### src/rtl/branch_predict_bht_if.sv
// branch_predict_bht_if: IF-stage lookup, EX-stage update and statistics signals of the branch predictor
//    master: pipeline side; drives stall/if_pc/if_opcode/upd_*, receives pred_*/perf_*
//    slave : predictor side
interface branch_predict_bht_if #(
   parameter int INDEX_BITS = 4,
   parameter int PERF_BITS  = 16
);
   logic                  stall;
   logic [31:0]           if_pc;
   logic [5:0]            if_opcode;
   logic                  pred_taken;
   logic [INDEX_BITS-1:0] pred_index;
   logic                  upd_valid;
   logic [INDEX_BITS-1:0] upd_index;
   logic                  upd_taken;
   logic                  upd_mispredict;
   logic [PERF_BITS-1:0]  perf_branches;
   logic [PERF_BITS-1:0]  perf_mispredicts;
   modport master (
      output stall, if_pc, if_opcode, upd_valid, upd_index, upd_taken, upd_mispredict,
      input  pred_taken, pred_index, perf_branches, perf_mispredicts
   );
   modport slave (
      input  stall, if_pc, if_opcode, upd_valid, upd_index, upd_taken, upd_mispredict,
      output pred_taken, pred_index, perf_branches, perf_mispredicts
   );
endinterface

### src/rtl/branch_predict_bht.sv
// branch_predict_bht: table of saturating counters, bimodal or gshare indexed, with branch statistics
//    clk, rst_n : clock, synchronous active-low reset
//    b (slave)  : combinational IF lookup (pred_taken/pred_index), registered EX update, perf counters
module branch_predict_bht #(
   parameter int INDEX_BITS = 4,
   parameter int CNT_BITS   = 2,
   parameter int MODE       = 0,
   parameter int PERF_BITS  = 16
) (
   input logic                 clk,
   input logic                 rst_n,
   branch_predict_bht_if.slave b
);
   localparam int N = 1 << INDEX_BITS;
   localparam logic [CNT_BITS-1:0] CNT_RST = CNT_BITS'((1 << (CNT_BITS - 1)) - 1);
   logic [CNT_BITS-1:0]   cnt_q [N];
   logic [CNT_BITS-1:0]   cur, cnt_d;
   logic [INDEX_BITS-1:0] ghr_q, ghr_d, idx;
   logic [PERF_BITS-1:0]  br_q, br_d, mp_q, mp_d;
   logic                  is_br, unused_pc;
   assign unused_pc = ^{b.if_pc[31:INDEX_BITS+2], b.if_pc[1:0]};
   // ghr stays zero in bimodal mode, so the XOR reduces to plain PC indexing
   assign idx = b.if_pc[INDEX_BITS+1:2] ^ ghr_q;
   assign is_br = b.if_opcode == 6'b000100 || b.if_opcode == 6'b000101;
   assign b.pred_index = idx;
   assign b.pred_taken = is_br && !b.stall && cnt_q[idx][CNT_BITS-1];
   assign b.perf_branches = br_q;
   assign b.perf_mispredicts = mp_q;
   always_comb begin
      cur = cnt_q[b.upd_index];
      cnt_d = b.upd_taken ? (cur == '1 ? cur : cur + 1'b1) : (cur == '0 ? cur : cur - 1'b1);
      // truncating {ghr, taken} shifts the outcome in and drops the oldest bit, also for one-bit history
      ghr_d = (MODE == 1 && b.upd_valid) ? INDEX_BITS'({ghr_q, b.upd_taken}) : ghr_q;
      br_d = (b.upd_valid && br_q != '1) ? br_q + 1'b1 : br_q;
      mp_d = (b.upd_valid && b.upd_mispredict && mp_q != '1) ? mp_q + 1'b1 : mp_q;
   end
   always_ff @(posedge clk) begin
      if (!rst_n) begin
         for (int i = 0; i < N; i++) cnt_q[i] <= CNT_RST;
         ghr_q <= '0;
         br_q <= '0;
         mp_q <= '0;
      end else begin
         if (b.upd_valid) cnt_q[b.upd_index] <= cnt_d;
         ghr_q <= ghr_d;
         br_q <= br_d;
         mp_q <= mp_d;
      end
   end
endmodule

### src/flat_wrapper.sv
// flat-port wrapper written by rule: the top's interface ports become plain ports
module branch_predict_bht_flat 
#(
   parameter int INDEX_BITS = 4,
   parameter int CNT_BITS   = 2,
   parameter int MODE       = 0,
   parameter int PERF_BITS  = 16
)
  (clk, rst_n, b_stall, b_if_pc, b_if_opcode, b_upd_valid, b_upd_index, b_upd_taken, b_upd_mispredict, b_pred_taken, b_pred_index, b_perf_branches, b_perf_mispredicts);
  branch_predict_bht_if #(.INDEX_BITS(INDEX_BITS), .PERF_BITS(PERF_BITS)) b_i ();
  input logic clk;
  input logic rst_n;
  input wire logic [$bits(b_i.stall)-1:0] b_stall;
  input wire logic [$bits(b_i.if_pc)-1:0] b_if_pc;
  input wire logic [$bits(b_i.if_opcode)-1:0] b_if_opcode;
  input wire logic [$bits(b_i.upd_valid)-1:0] b_upd_valid;
  input wire logic [$bits(b_i.upd_index)-1:0] b_upd_index;
  input wire logic [$bits(b_i.upd_taken)-1:0] b_upd_taken;
  input wire logic [$bits(b_i.upd_mispredict)-1:0] b_upd_mispredict;
  output wire logic [$bits(b_i.pred_taken)-1:0] b_pred_taken;
  output wire logic [$bits(b_i.pred_index)-1:0] b_pred_index;
  output wire logic [$bits(b_i.perf_branches)-1:0] b_perf_branches;
  output wire logic [$bits(b_i.perf_mispredicts)-1:0] b_perf_mispredicts;
  assign b_i.stall = b_stall;
  assign b_i.if_pc = b_if_pc;
  assign b_i.if_opcode = b_if_opcode;
  assign b_i.upd_valid = b_upd_valid;
  assign b_i.upd_index = b_upd_index;
  assign b_i.upd_taken = b_upd_taken;
  assign b_i.upd_mispredict = b_upd_mispredict;
  assign b_pred_taken = b_i.pred_taken;
  assign b_pred_index = b_i.pred_index;
  assign b_perf_branches = b_i.perf_branches;
  assign b_perf_mispredicts = b_i.perf_mispredicts;
  branch_predict_bht #(.INDEX_BITS(INDEX_BITS), .CNT_BITS(CNT_BITS), .MODE(MODE), .PERF_BITS(PERF_BITS)) u_core (.clk(clk), .rst_n(rst_n), .b(b_i));
endmodule
### config.mk
export PLATFORM = ihp-sg13g2
export DESIGN_NAME = branch_predict_bht_flat
export DESIGN_NICKNAME = d
export VERILOG_FILES = /design/src/rtl/branch_predict_bht_if.sv /design/src/rtl/branch_predict_bht.sv /design/src/flat_wrapper.sv
export SDC_FILE = /design/constraint.sdc
export NUM_CORES = 1
export LEC_CHECK = 0
export CORE_ASPECT_RATIO = 0.8
export CORE_MARGIN = 17
export CORE_UTILIZATION = 40
export CTS_BUF_LIST = sg13g2_buf_4 sg13g2_buf_8
export CTS_CLUSTER_SIZE = 6
export DETAILED_ROUTE_END_ITERATION = 8
export DONT_BUFFER_PORTS = 1
export GPL_TIMING_DRIVEN = 0
export MAX_ROUTING_LAYER = Metal4
export PLACE_DENSITY = 0.63
export SLEW_MARGIN = 20
export SYNTH_ARGS = -nofsm -noshare
export SYNTH_HDL_FRONTEND = slang
export SYNTH_SLANG_ARGS = --single-unit
### constraint.sdc
create_clock -name clk -period 1.3 [get_ports clk]
set_input_delay 0.325 -clock clk [delete_from_list [all_inputs] [get_ports clk]]
set_output_delay 0.325 -clock clk [all_outputs]
set_load 0.01 [all_outputs]
==> results of run 1 <==
## power groups by stage
stage                     Clock (mW)  Combinational [mW]  Sequential (mW)
after global placement             0               0.179             2.67
after floorplan                    0               0.154             2.67
after CTS                       1.53               0.197             2.66
after detailed placement           0               0.189             2.68
final                           1.50               0.203             2.66
after global routing            1.61               0.222             2.66
## kinds of logic after synthesis
| kind of cell | Yosys count |
|---|---|
| XOR/XNOR | 16 |
| AO/OA/AOI/OAI | 45 |
| other | 1 |
| AND/OR/NAND/NOR | 154 |
| flip-flops | 64 |
| multiplexers | 36 |
| buffers and inverters | 36 |
## cells in the final DEF (no fill, tap or decap), drive strengths merged
cell,synthesis,layout
or2,2,2
o21ai,26,26
tiehi,1,64
nand2,20,20
or3,2,2
dfrbpq,64,64
xnor2,16,16
inv,16,16
nand3,26,26
nor2,32,32
nor3,17,17
a21o,3,3
nor4,7,7
and2,10,10
nand4,7,7
nor2b,5,5
nand3b,1,1
nand2b,20,20
buf,20,61
and3,3,3
and4,2,2
mux2,23,23
mux4,13,13
a21oi,16,16
## worst min path at each step
stage,from,endpoint,cells past startpoint
finish,b_upd_index[3],u_core.cnt_q[12][1]$_SDFFCE_PN0P_,2
global route,b_upd_index[3],u_core.cnt_q[12][1]$_SDFFCE_PN0P_,2
CTS,b_upd_index[3],u_core.cnt_q[12][1]$_SDFFCE_PN0P_,2
detailed placement,u_core.cnt_q[11][1]$_SDFFCE_PN0P_,u_core.cnt_q[11][1]$_SDFFCE_PN0P_,2
global placement,u_core.cnt_q[11][1]$_SDFFCE_PN0P_,u_core.cnt_q[11][1]$_SDFFCE_PN0P_,2
floorplan,u_core.cnt_q[1][1]$_SDFFCE_PN0P_,u_core.cnt_q[1][1]$_SDFFCE_PN0P_,2
## layout make-up
type	instances	area [sq um]	share of cell area (%)
timing repair buffer	25	225	2.95
buffer	19	221	2.91
clock buffer	17	401	5.26
sequential	64	3180	41.7
multi-input combinational	251	3040	39.9
tie	64	464	6.10
inverter	16	87.1	1.14
## registers in the layout, indices dropped and copies added (netlist names)
name / flops
u_core.b.perf_mispredicts: 16
u_core.cnt_q: 32
u_core.b.perf_branches: 16
## layer usage
| metal | vias to the layer above | track usage (%) |
|---|---|---|
| Metal5 | - | - |
| Metal4 | 0 | 0 |
| Metal3 | 45 | 10.6 |
| Metal2 | 1235 | 15.3 |
| Metal1 | 1435 | - |
## cells in the mapped netlist, drive strengths merged
cell	instances	area share (%)
nor3	17	2.4
nand2b	20	2.9
nor4	7	1.2
or3	2	0.40
buf	20	2.9
tiehi	1	0.11
and3	3	0.60
o21ai	26	3.7
nand2	20	2.3
nand3b	1	0.20
dfrbpq	64	49
nor2b	5	0.71
nor2	32	3.7
mux4	13	7.8
a21o	3	0.60
xnor2	16	3.7
inv	16	1.4
mux2	23	6.7
nand4	7	1.2
nand3	26	3.7
a21oi	16	2.3
and2	10	1.4
or2	2	0.29
and4	2	0.46
## critical path, delay by kind of cell
family	cells	cell delay, ps
buffers and inverters	1	60
multiplexers	2	370
AND/OR/NAND/NOR	1	200
## per-stage QoR
step | TNS, ps | cell area [sq um] | hold slack [ps]
global route | -38.1 | 7620 | 277
global placement | -4680 | 6810 | 294
floorplan | -19.1 | 6810 | 276
CTS | -111 | 7440 | 272
detailed placement | -12890 | 6890 | 298
finish | 0 | 7620 | 277
## what timing repair did
action / 4_1_cts / 5_1_grt
endpoints found under the setup margin: 52 / 60
setup buffers: 6 / 8
gates resized for setup: 21 / 29
pin swaps: 2 / 7
gates cloned: 0 / 0
==> reports/metrics.cfg, run 1 <==
[power]
ir_drop_mv = 3.91
p_leak_nw = 520
p_clk_share_pct = 34.3
seqPwrFrac_pct = 61.0
switchingPower_uw = 668
p_per_area_nw_per_um2 = 572
power.internal_mw = 3.69
p_sw_share_pct = 15.3
comb_power_share_pct = 4.7
p_total_mw = 4.36

[setup_path]
worstSetupPathType = input port to output pin
cp.arrival_ps = 960
cp-end-kind = output pin
crit_chain = buf_16 > mux4_1 > mux4_1 > and4_2
crit_top_cell = mux4_1
crit_end = b_pred_taken
crit_start = b_if_pc[2]
r2r_slack_ps = 100
start_kind = input port
reg2reg_to = u_core.b.perf_mispredicts[4]$_SDFFE_PN0P_
r2r_start = u_core.b.perf_mispredicts[10]$_SDFFE_PN0P_
critical_path.max_fanout = 4
required_ps = 980
r2r_cells = 7
slowest_delay_ps = 200
cp_slowest_cell = mux4_1

[floorplanning]
die_area_sq_um = 25600
die_h_microns = 147
num_rows = 29
tapCellCount = 0
io_pins = 85
start_util_pct = 41.3
coreArea_sq_um = 15400
fp.dieW_microns = 175

[routing]
ant_nets = 0
routedWlPerCell_microns = 25.9
drt_wl_total_microns = 11800
remaining_drc_errors = 0
drtIter0Drc = 119
viasPerCell = 5.95
wl_metal3_microns = 5390
dr.pass1.iters = 4
via_count = 2715
wl_metal4_microns = 236
wl_metal2_microns = 6200
top_layer = Metal4

[final_layout]
nFillCells = 881
finalCoreUtilization_pct = 49.6
drive_above_1_share_pct = 16.0
fin_nets = 506
fin_cells = 456
syn_to_final_growth_pct = 20.0
diodes = 0

[cts]
h-tree-depth = 4
cts.sinks = 64
clk_pin_slew_ps = 30
cts_tree = done
cts_buffers = 17
cts_hold_buf = 0
clk_latency_ps = 220
root_buffer = buf_8
clk_path_buf_depth = 2

[synth]
synth_cell_types = 27
synth.mux.area_fraction_pct = 14.5
synth_area_sq_um = 6350
avgSynthCellArea_sq_um = 18.0
synthSimpleGateAreaFrac_pct = 21.4
ys_seq_elements = 64
synth_compound_area_share_pct = 6.60
synth_comb_area_leader = simple AND/OR/NAND/NOR gates
syn_inst = 352
yosysWarnings = 1
ys_seq_area_share_pct = 49.4
synth_xor_area_share_pct = 3.66

[placed_design]
placed_cells = 426
dp_slack_ps = -500
globalplace.congestion = 0.603
dp_hpwl_microns = 8960
port_buffers = 0

[sta]
rsz0062_at_grt = yes
skew_ps = 5.01
worst_slack_ps = 19.5
drv_fanout = 1
maxSlewViolCount = 0
report.final.hold_viol_count = 0
min_period_ps = 1280
setup_violations = 0
worst_pin_slew_ps = 307
maxSlewHeadroom_pct = 87.7
min_period_over_period_pct = 98.5
fmax_mhz = 781

[global_routing]
grt_max_degree = 17
overflow = 0
grt_pass1_wl_microns = 18200
grt_usage_pct = 8.84
grt_pass1_vias = 2754
grt_antenna_before_repair = 0

[run_status]
status = finished, violations left
violations = max-fanout violations

[flow_run]
max_cap_violations = 0

[worst_hold_path]
hold_path.class = input port to flip-flop

Power figures use the tool's default switching activity.
==> run 2, diff against run 1 <==
--- a/config.mk
+++ b/config.mk
@@ -5,6 +5,7 @@
 export SDC_FILE = /design/constraint.sdc
 export NUM_CORES = 1
 export LEC_CHECK = 0
+export ABC_AREA = 1
 export CORE_ASPECT_RATIO = 0.8
 export CORE_MARGIN = 17
 export CORE_UTILIZATION = 40
==> run 2 against run 1 <==
Effect of this change:
- the run ends with max-fanout violations, negative setup slack unresolved
- routed wire length increased by 36%
- sequential share of layout area decreased by 7.8 points
- clock-buffer cell count did not move
- largest cell class is now multi-input combinational cells
- highest routed layer unchanged
- clock skew rose by 3.4 ps
- via count increased by 39%
- die area increased by 5.3%
- synthesized cell count grew 40%
==> reports/metrics.cfg, run 2 <==
[setup_path]
crit_start = u_core.b.perf_mispredicts[0]$_SDFFE_PN0P_
slowest_delay_ps = 230
critical_path.max_fanout = 5
required_ps = 1410
worstSetupPathType = flip-flop to flip-flop
crit_chain = nand2_2 > nor2_2 > nand2_2 > nor2_2 > nand2_2 > nor2_2 > nand2_2 > buf_1 > buf_1 > buf_1 > buf_1 > buf_1 > buf_1 > buf_1 > buf_1 > buf_1 > buf_2 > xnor2_1 > nand3_1 > nand2_1 > nor2_1
cp-end-kind = flip-flop
crit_top_cell = buf_1
r2r_start = u_core.b.perf_mispredicts[0]$_SDFFE_PN0P_
cp.arrival_ps = 1900
start_kind = flip-flop
cp_slowest_cell = dfrbpq_2

[floorplanning]
coreArea_sq_um = 16400
num_rows = 30
die_h_microns = 150
io_pins = 85
die_area_sq_um = 27000
tapCellCount = 0
start_util_pct = 41.2
fp.dieW_microns = 180

[power]
p_per_area_nw_per_um2 = 500
seqPwrFrac_pct = 57.8
switchingPower_uw = 870
power.internal_mw = 3.78
p_leak_nw = 497
ir_drop_mv = 9.63
comb_power_share_pct = 8.0
p_clk_share_pct = 34.2
p_total_mw = 4.66
p_sw_share_pct = 18.7

[final_layout]
fin_cells = 699
nFillCells = 922
top_register = u_core.cnt_q
diodes = 0
largest_reg_flops = 32
fin_nets = 735
layout_commonest_cell = buf_1
final_cell_mix = 100 x buf_1, 69 x nand2_1, 64 x tiehi, 60 x inv_1, 52 x nor2_1
drive_above_1_share_pct = 24.0
syn_to_final_growth_pct = 37.3

[synth]
ys_seq_elements = 64
synth_top_cell_area_share_pct = 46.2
synth_top_cells_by_area = dfrbpq_1 46%, nand2_1 10%, nor2_1 7.5%
ys_seq_area_share_pct = 46.2
syn_inst = 493
synth_common_cells = 98 x nand2_1, 70 x nor2_1, 64 x dfrbpq_1, 52 x inv_1, 47 x nand3_1
avgSynthCellArea_sq_um = 13.8
synth_cell_types = 27
synth.most_common_cell = nand2_1
ys.flop_type = dfrbpq_1
yosysWarnings = 1
synth_top_area_cell = dfrbpq_1
synth_area_sq_um = 6780

[cts]
cts_hold_buf = 0
root_buffer = buf_8
h-tree-depth = 4
clk_pin_slew_ps = 30
cts_tree = done
clk_latency_ps = 230
clk_path_buf_depth = 2
cts.sinks = 64
cts_buffers = 17

[global_routing]
grt_max_degree = 17
grt_usage_pct = 11.6
grt_pass1_wl_microns = 25400
overflow = 0
grt_pass1_vias = 3934
grt_antenna_before_repair = 0

[run_status]
status = finished, violations left
violations = max-fanout violations, negative setup slack

[sta]
skew_ps = 8.43
fmax_mhz = 557
setup_violations = 41
maxSlewViolCount = 0
worst_slack_ps = -496
rsz0062_at_grt = yes
min_period_over_period_pct = 138
report.final.hold_viol_count = 0
drv_fanout = 1
worst_pin_slew_ps = 284
min_period_ps = 1800
maxSlewHeadroom_pct = 88.7

[routing]
drt_wl_total_microns = 16100
via_count = 3776
dr.pass1.iters = 4
remaining_drc_errors = 0
drtIter0Drc = 274
routedWlPerCell_microns = 23.0
ant_nets = 0
viasPerCell = 5.40

[flow_run]
max_cap_violations = 0

[placed_design]
placed_cells = 571
dp_slack_ps = -636
port_buffers = 0
globalplace.congestion = 0.583
dp_hpwl_microns = 10500

[worst_hold_path]
worstHoldStart = u_core.cnt_q[13][0]$_SDFFCE_PN1P_
hold_path.class = flip-flop to flip-flop

[run 2: changes by cell type after synthesis, moves of 19 or more]
cell,before,now
a22oi_1,0,30
nand2_1,20,98
inv_1,16,52
nand3_1,26,47
nor2_1,32,70
mux2_1,19,0
[run 2: routing by layer]
layer | GRT usage (%) | up-vias | wire (microns)
Metal5 | - | - | 0
Metal4 | 0.679 | 0 | 685
Metal3 | 12.9 | 122 | 6790
Metal2 | 20.9 | 1660 | 8620
Metal1 | - | 1994 | -
[run 2: power by group through the flow]
| stage | Clock [mW] | Combinational, mW | Sequential, mW |
|---|---|---|---|
| final | 1.59 | 0.373 | 2.69 |
| after global routing | 1.71 | 0.412 | 2.70 |
| after CTS | 1.62 | 0.329 | 2.69 |
| after detailed placement | 0 | 0.279 | 2.71 |
| after global placement | 0 | 0.263 | 2.71 |
| after floorplan | 0 | 0.208 | 2.70 |
[run 2: final cells by class]
cell class / count / area, sq um / share of cell area, %
Buffer: 22 / 292 / 3.14
Clock buffer: 17 / 401 / 4.31
Clock inverter: 14 / 76.2 / 0.819
Inverter: 54 / 348 / 3.74
Multi-Input combinational cell: 352 / 3420 / 36.8
Sequential cell: 64 / 3160 / 34.0
Tie cell: 64 / 464 / 4.99
Timing Repair Buffer: 112 / 1140 / 12.3
[run 2: per-stage QoR]
stage / TNS, ps / utilization (%) / area [sq um] / hold WS [ps]
6_report: -11210 / 56.6 / 9310 / 293
5_1_grt: -17500 / 56.6 / 9310 / 310
4_1_cts: -11150 / 54.9 / 9020 / 288
3_5_place_dp: -28180 / 45.6 / 7490 / 279
3_3_place_gp: -18140 / 44.9 / 7380 / 280
2_1_floorplan: -4840 / - / 7380 / 267
[run 2: kinds of logic after synthesis]
logic type,count (synthesis),synth area share (%)
DFF,64,46.2
and+or+nand+nor,268,32.5
other,1,0.107
buffers and inverters,76,7.73
AOI/OAI and AO/OA,67,9.75
xor gates and xnor gates,17,3.64
[run 2: worst max-delay path, delay by kind of cell, from the launching register on]
kind                      cells  cell delay, ps
xor gates and xnor gates      1             100
DFF                           1             230
and+or+nand+nor              10             700
buffers and inverters        10             670
[run 2: timing repair]
item,CTS,global route
setup buffers,110,19
resized for setup,56,59
endpoints found under the setup margin,59,61
pin swaps,27,41
[run 2: worst paths after layout]
check	depth (start not counted)	slack, ps	end
worst max-delay path	21	-500	u_core.b.perf_mispredicts[8]$_SDFFE_PN0P_
worst min-delay path	2	290	u_core.cnt_q[13][0]$_SDFFCE_PN1P_
worst max register to register	21	-500	u_core.b.perf_mispredicts[8]$_SDFFE_PN0P_
worst min register to register	2	290	u_core.cnt_q[13][0]$_SDFFCE_PN1P_
==> run 3, diff against run 2 <==
--- a/config.mk
+++ b/config.mk
@@ -15,7 +15,7 @@
 export DONT_BUFFER_PORTS = 1
 export GPL_TIMING_DRIVEN = 0
 export MAX_ROUTING_LAYER = Metal4
-export PLACE_DENSITY = 0.63
+export PLACE_DENSITY = 0.61
 export SLEW_MARGIN = 20
 export SYNTH_ARGS = -nofsm -noshare
 export SYNTH_HDL_FRONTEND = slang
==> constraint.sdc (replaced) <==
create_clock -name clk -period 2.35 [get_ports clk]
set_input_delay 0.5875 -clock clk [delete_from_list [all_inputs] [get_ports clk]]
set_output_delay 0.5875 -clock clk [all_outputs]
set_load 0.01 [all_outputs]
==> run 3 against run 2 <==
Effect of this change:
- the run ends with max-fanout violations unresolved
- combinational power fell by 61%
- sequential share of layout area is 6.5 points higher
- die area did not move
- worst hold slack better by 4.9 ps
- routed wire length shrank 17%
- global-route usage is 1.8 points lower
- utilization is 9.5 points lower
- via count down 14%
- sequential power fell by 45%
- highest routed layer unchanged
- critical endpoint is now u_core.cnt_q[5][0]$_SDFFCE_PN1P_
- worst setup slack better by 790 ps
- sequential cell count stayed put
- first-iteration DRC count shrank 47%
==> reports/metrics.cfg, run 3 (synthesis results as in run 2) <==
[run_status]
status = finished, violations left
violations = max-fanout violations

[sta]
maxSlewHeadroom_pct = 89.2
rsz0062_at_grt = no
skew_ps = 3.48
min_period_over_period_pct = 87.5
worst_pin_slew_ps = 270
setup_violations = 0
min_period_ps = 2060
fmax_mhz = 486
timing.hold.ws_ps = 298
worst_slack_ps = 294
report.final.hold_viol_count = 0
drv_fanout = 1
finalSetupTns_ps = 0
maxSlewViolCount = 0

[final_layout]
nFillCells = 1007
final_cell_mix = 98 x nand2_1, 70 x nor2_1, 64 x dfrbpq_1, 64 x tiehi, 52 x inv_1
layout_commonest_cell = nand2_1
fin_nets = 638
largest_reg_flops = 32
syn_to_final_growth_pct = 14.3
top_register = u_core.cnt_q
diodes = 0
drive_above_1_share_pct = 9.18
fin_cells = 588

[flow_run]
max_cap_violations = 0

[global_routing]
grt_antenna_before_repair = 0
overflow = 0
grt_pass1_vias = 3434
grt_max_degree = 17
grt_pass1_wl_microns = 21600
grt_usage_pct = 9.84

[cts]
root_buffer = buf_8
clk_path_buf_depth = 2
cts_tree = done
clk_pin_slew_ps = 30
h-tree-depth = 4
cts_setup_buffers = 0
clk_latency_ps = 220
cts.sinks = 64
cts_resized = 0
cts_hold_buf = 0
cts_buffers = 17

[power]
p_per_area_nw_per_um2 = 318
p_total_mw = 2.46
p_leak_nw = 569
ir_drop_mv = 2.65

[routing]
via_count = 3238
drt_wl_total_microns = 13400
drtIter0Drc = 146
viasPerCell = 5.51
wl_metal4_microns = 275
wl_metal2_microns = 7140
ant_nets = 0
wl_metal3_microns = 5970
dr.pass1.iters = 4
remaining_drc_errors = 0
routedWlPerCell_microns = 22.8

[setup_path]
cp-end-kind = flip-flop
crit_top_cell = nand2_1
r2r_start = u_core.b.perf_mispredicts[0]$_SDFFE_PN0P_
critical_path.max_fanout = 8
slowest_delay_ps = 200
crit_chain = inv_1 > nor2_1 > buf_1 > a22oi_1 > a21oi_1 > nor4_1 > nand2b_1 > buf_2 > nand2_1 > nand2_1 > buf_2 > buf_1 > nand2_1 > a22oi_1
cp.arrival_ps = 2150
cp_slowest_cell = nor4_1
worstSetupPathType = input port to flip-flop
required_ps = 2440
start_kind = input port
crit_start = b_upd_index[0]

[floorplanning]
tapCellCount = 0
die_area_sq_um = 27000
coreArea_sq_um = 16400
num_rows = 30
start_util_pct = 41.2
fp.dieW_microns = 180
io_pins = 85
die_h_microns = 150

[placed_design]
dp_hpwl_microns = 10500
port_buffers = 0
dp_slack_ps = 81.5
globalplace.congestion = 0.581
placed_cells = 571

[worst_hold_path]
hold_path.class = flip-flop to flip-flop
worstHoldStart = u_core.cnt_q[13][0]$_SDFFCE_PN1P_

run 3: worst paths after layout:
kind	to	slack, ps	cells past startpoint
setup / recovery	u_core.cnt_q[5][0]$_SDFFCE_PN1P_	290	14
hold / removal	u_core.cnt_q[13][0]$_SDFFCE_PN1P_	300	2
setup reg to reg	u_core.b.perf_mispredicts[2]$_SDFFE_PN0P_	340	17
hold reg to reg	u_core.cnt_q[13][0]$_SDFFCE_PN1P_	300	2
run 3: per-layer routing:
| layer | part of all wire (%) | global-route usage [%] |
|---|---|---|
| Metal2 | 53 | 17.1 |
| Metal3 | 45 | 11.7 |
| Metal4 | 2.1 | 0.237 |
| Metal5 | 0 | - |
run 3: power breakdown:
group	switching (mW)	internal, mW
clock network	0.306	0.525
logic	0.100	0.0449
registers	0.0194	1.47
total	0.426	2.04
run 3: critical path: cells and delay by family:
family / cells / cell delay (ps)
AND/OR/NAND/NOR: 6 / 650
buffers and inverters: 5 / 660
AO/OA/AOI/OAI: 3 / 260
run 3: layout make-up:
cell class,instances,area (sq um),area share (%)
multi-input cells,352,3110,40.2
clock buffers,17,401,5.18
plain buffers,22,216,2.79
repair buffers,15,109,1.41
tie cells,64,464,6.00
flip-flops and latches,64,3140,40.5
inverters,54,308,3.98
run 3: through the flow:
stage,util (%),cell area (sq um)
global placement,44.0,7240
global route,47.1,7750
floorplan,-,7240
CTS,47.1,7750
finish,47.1,7750
detailed placement,44.7,7350
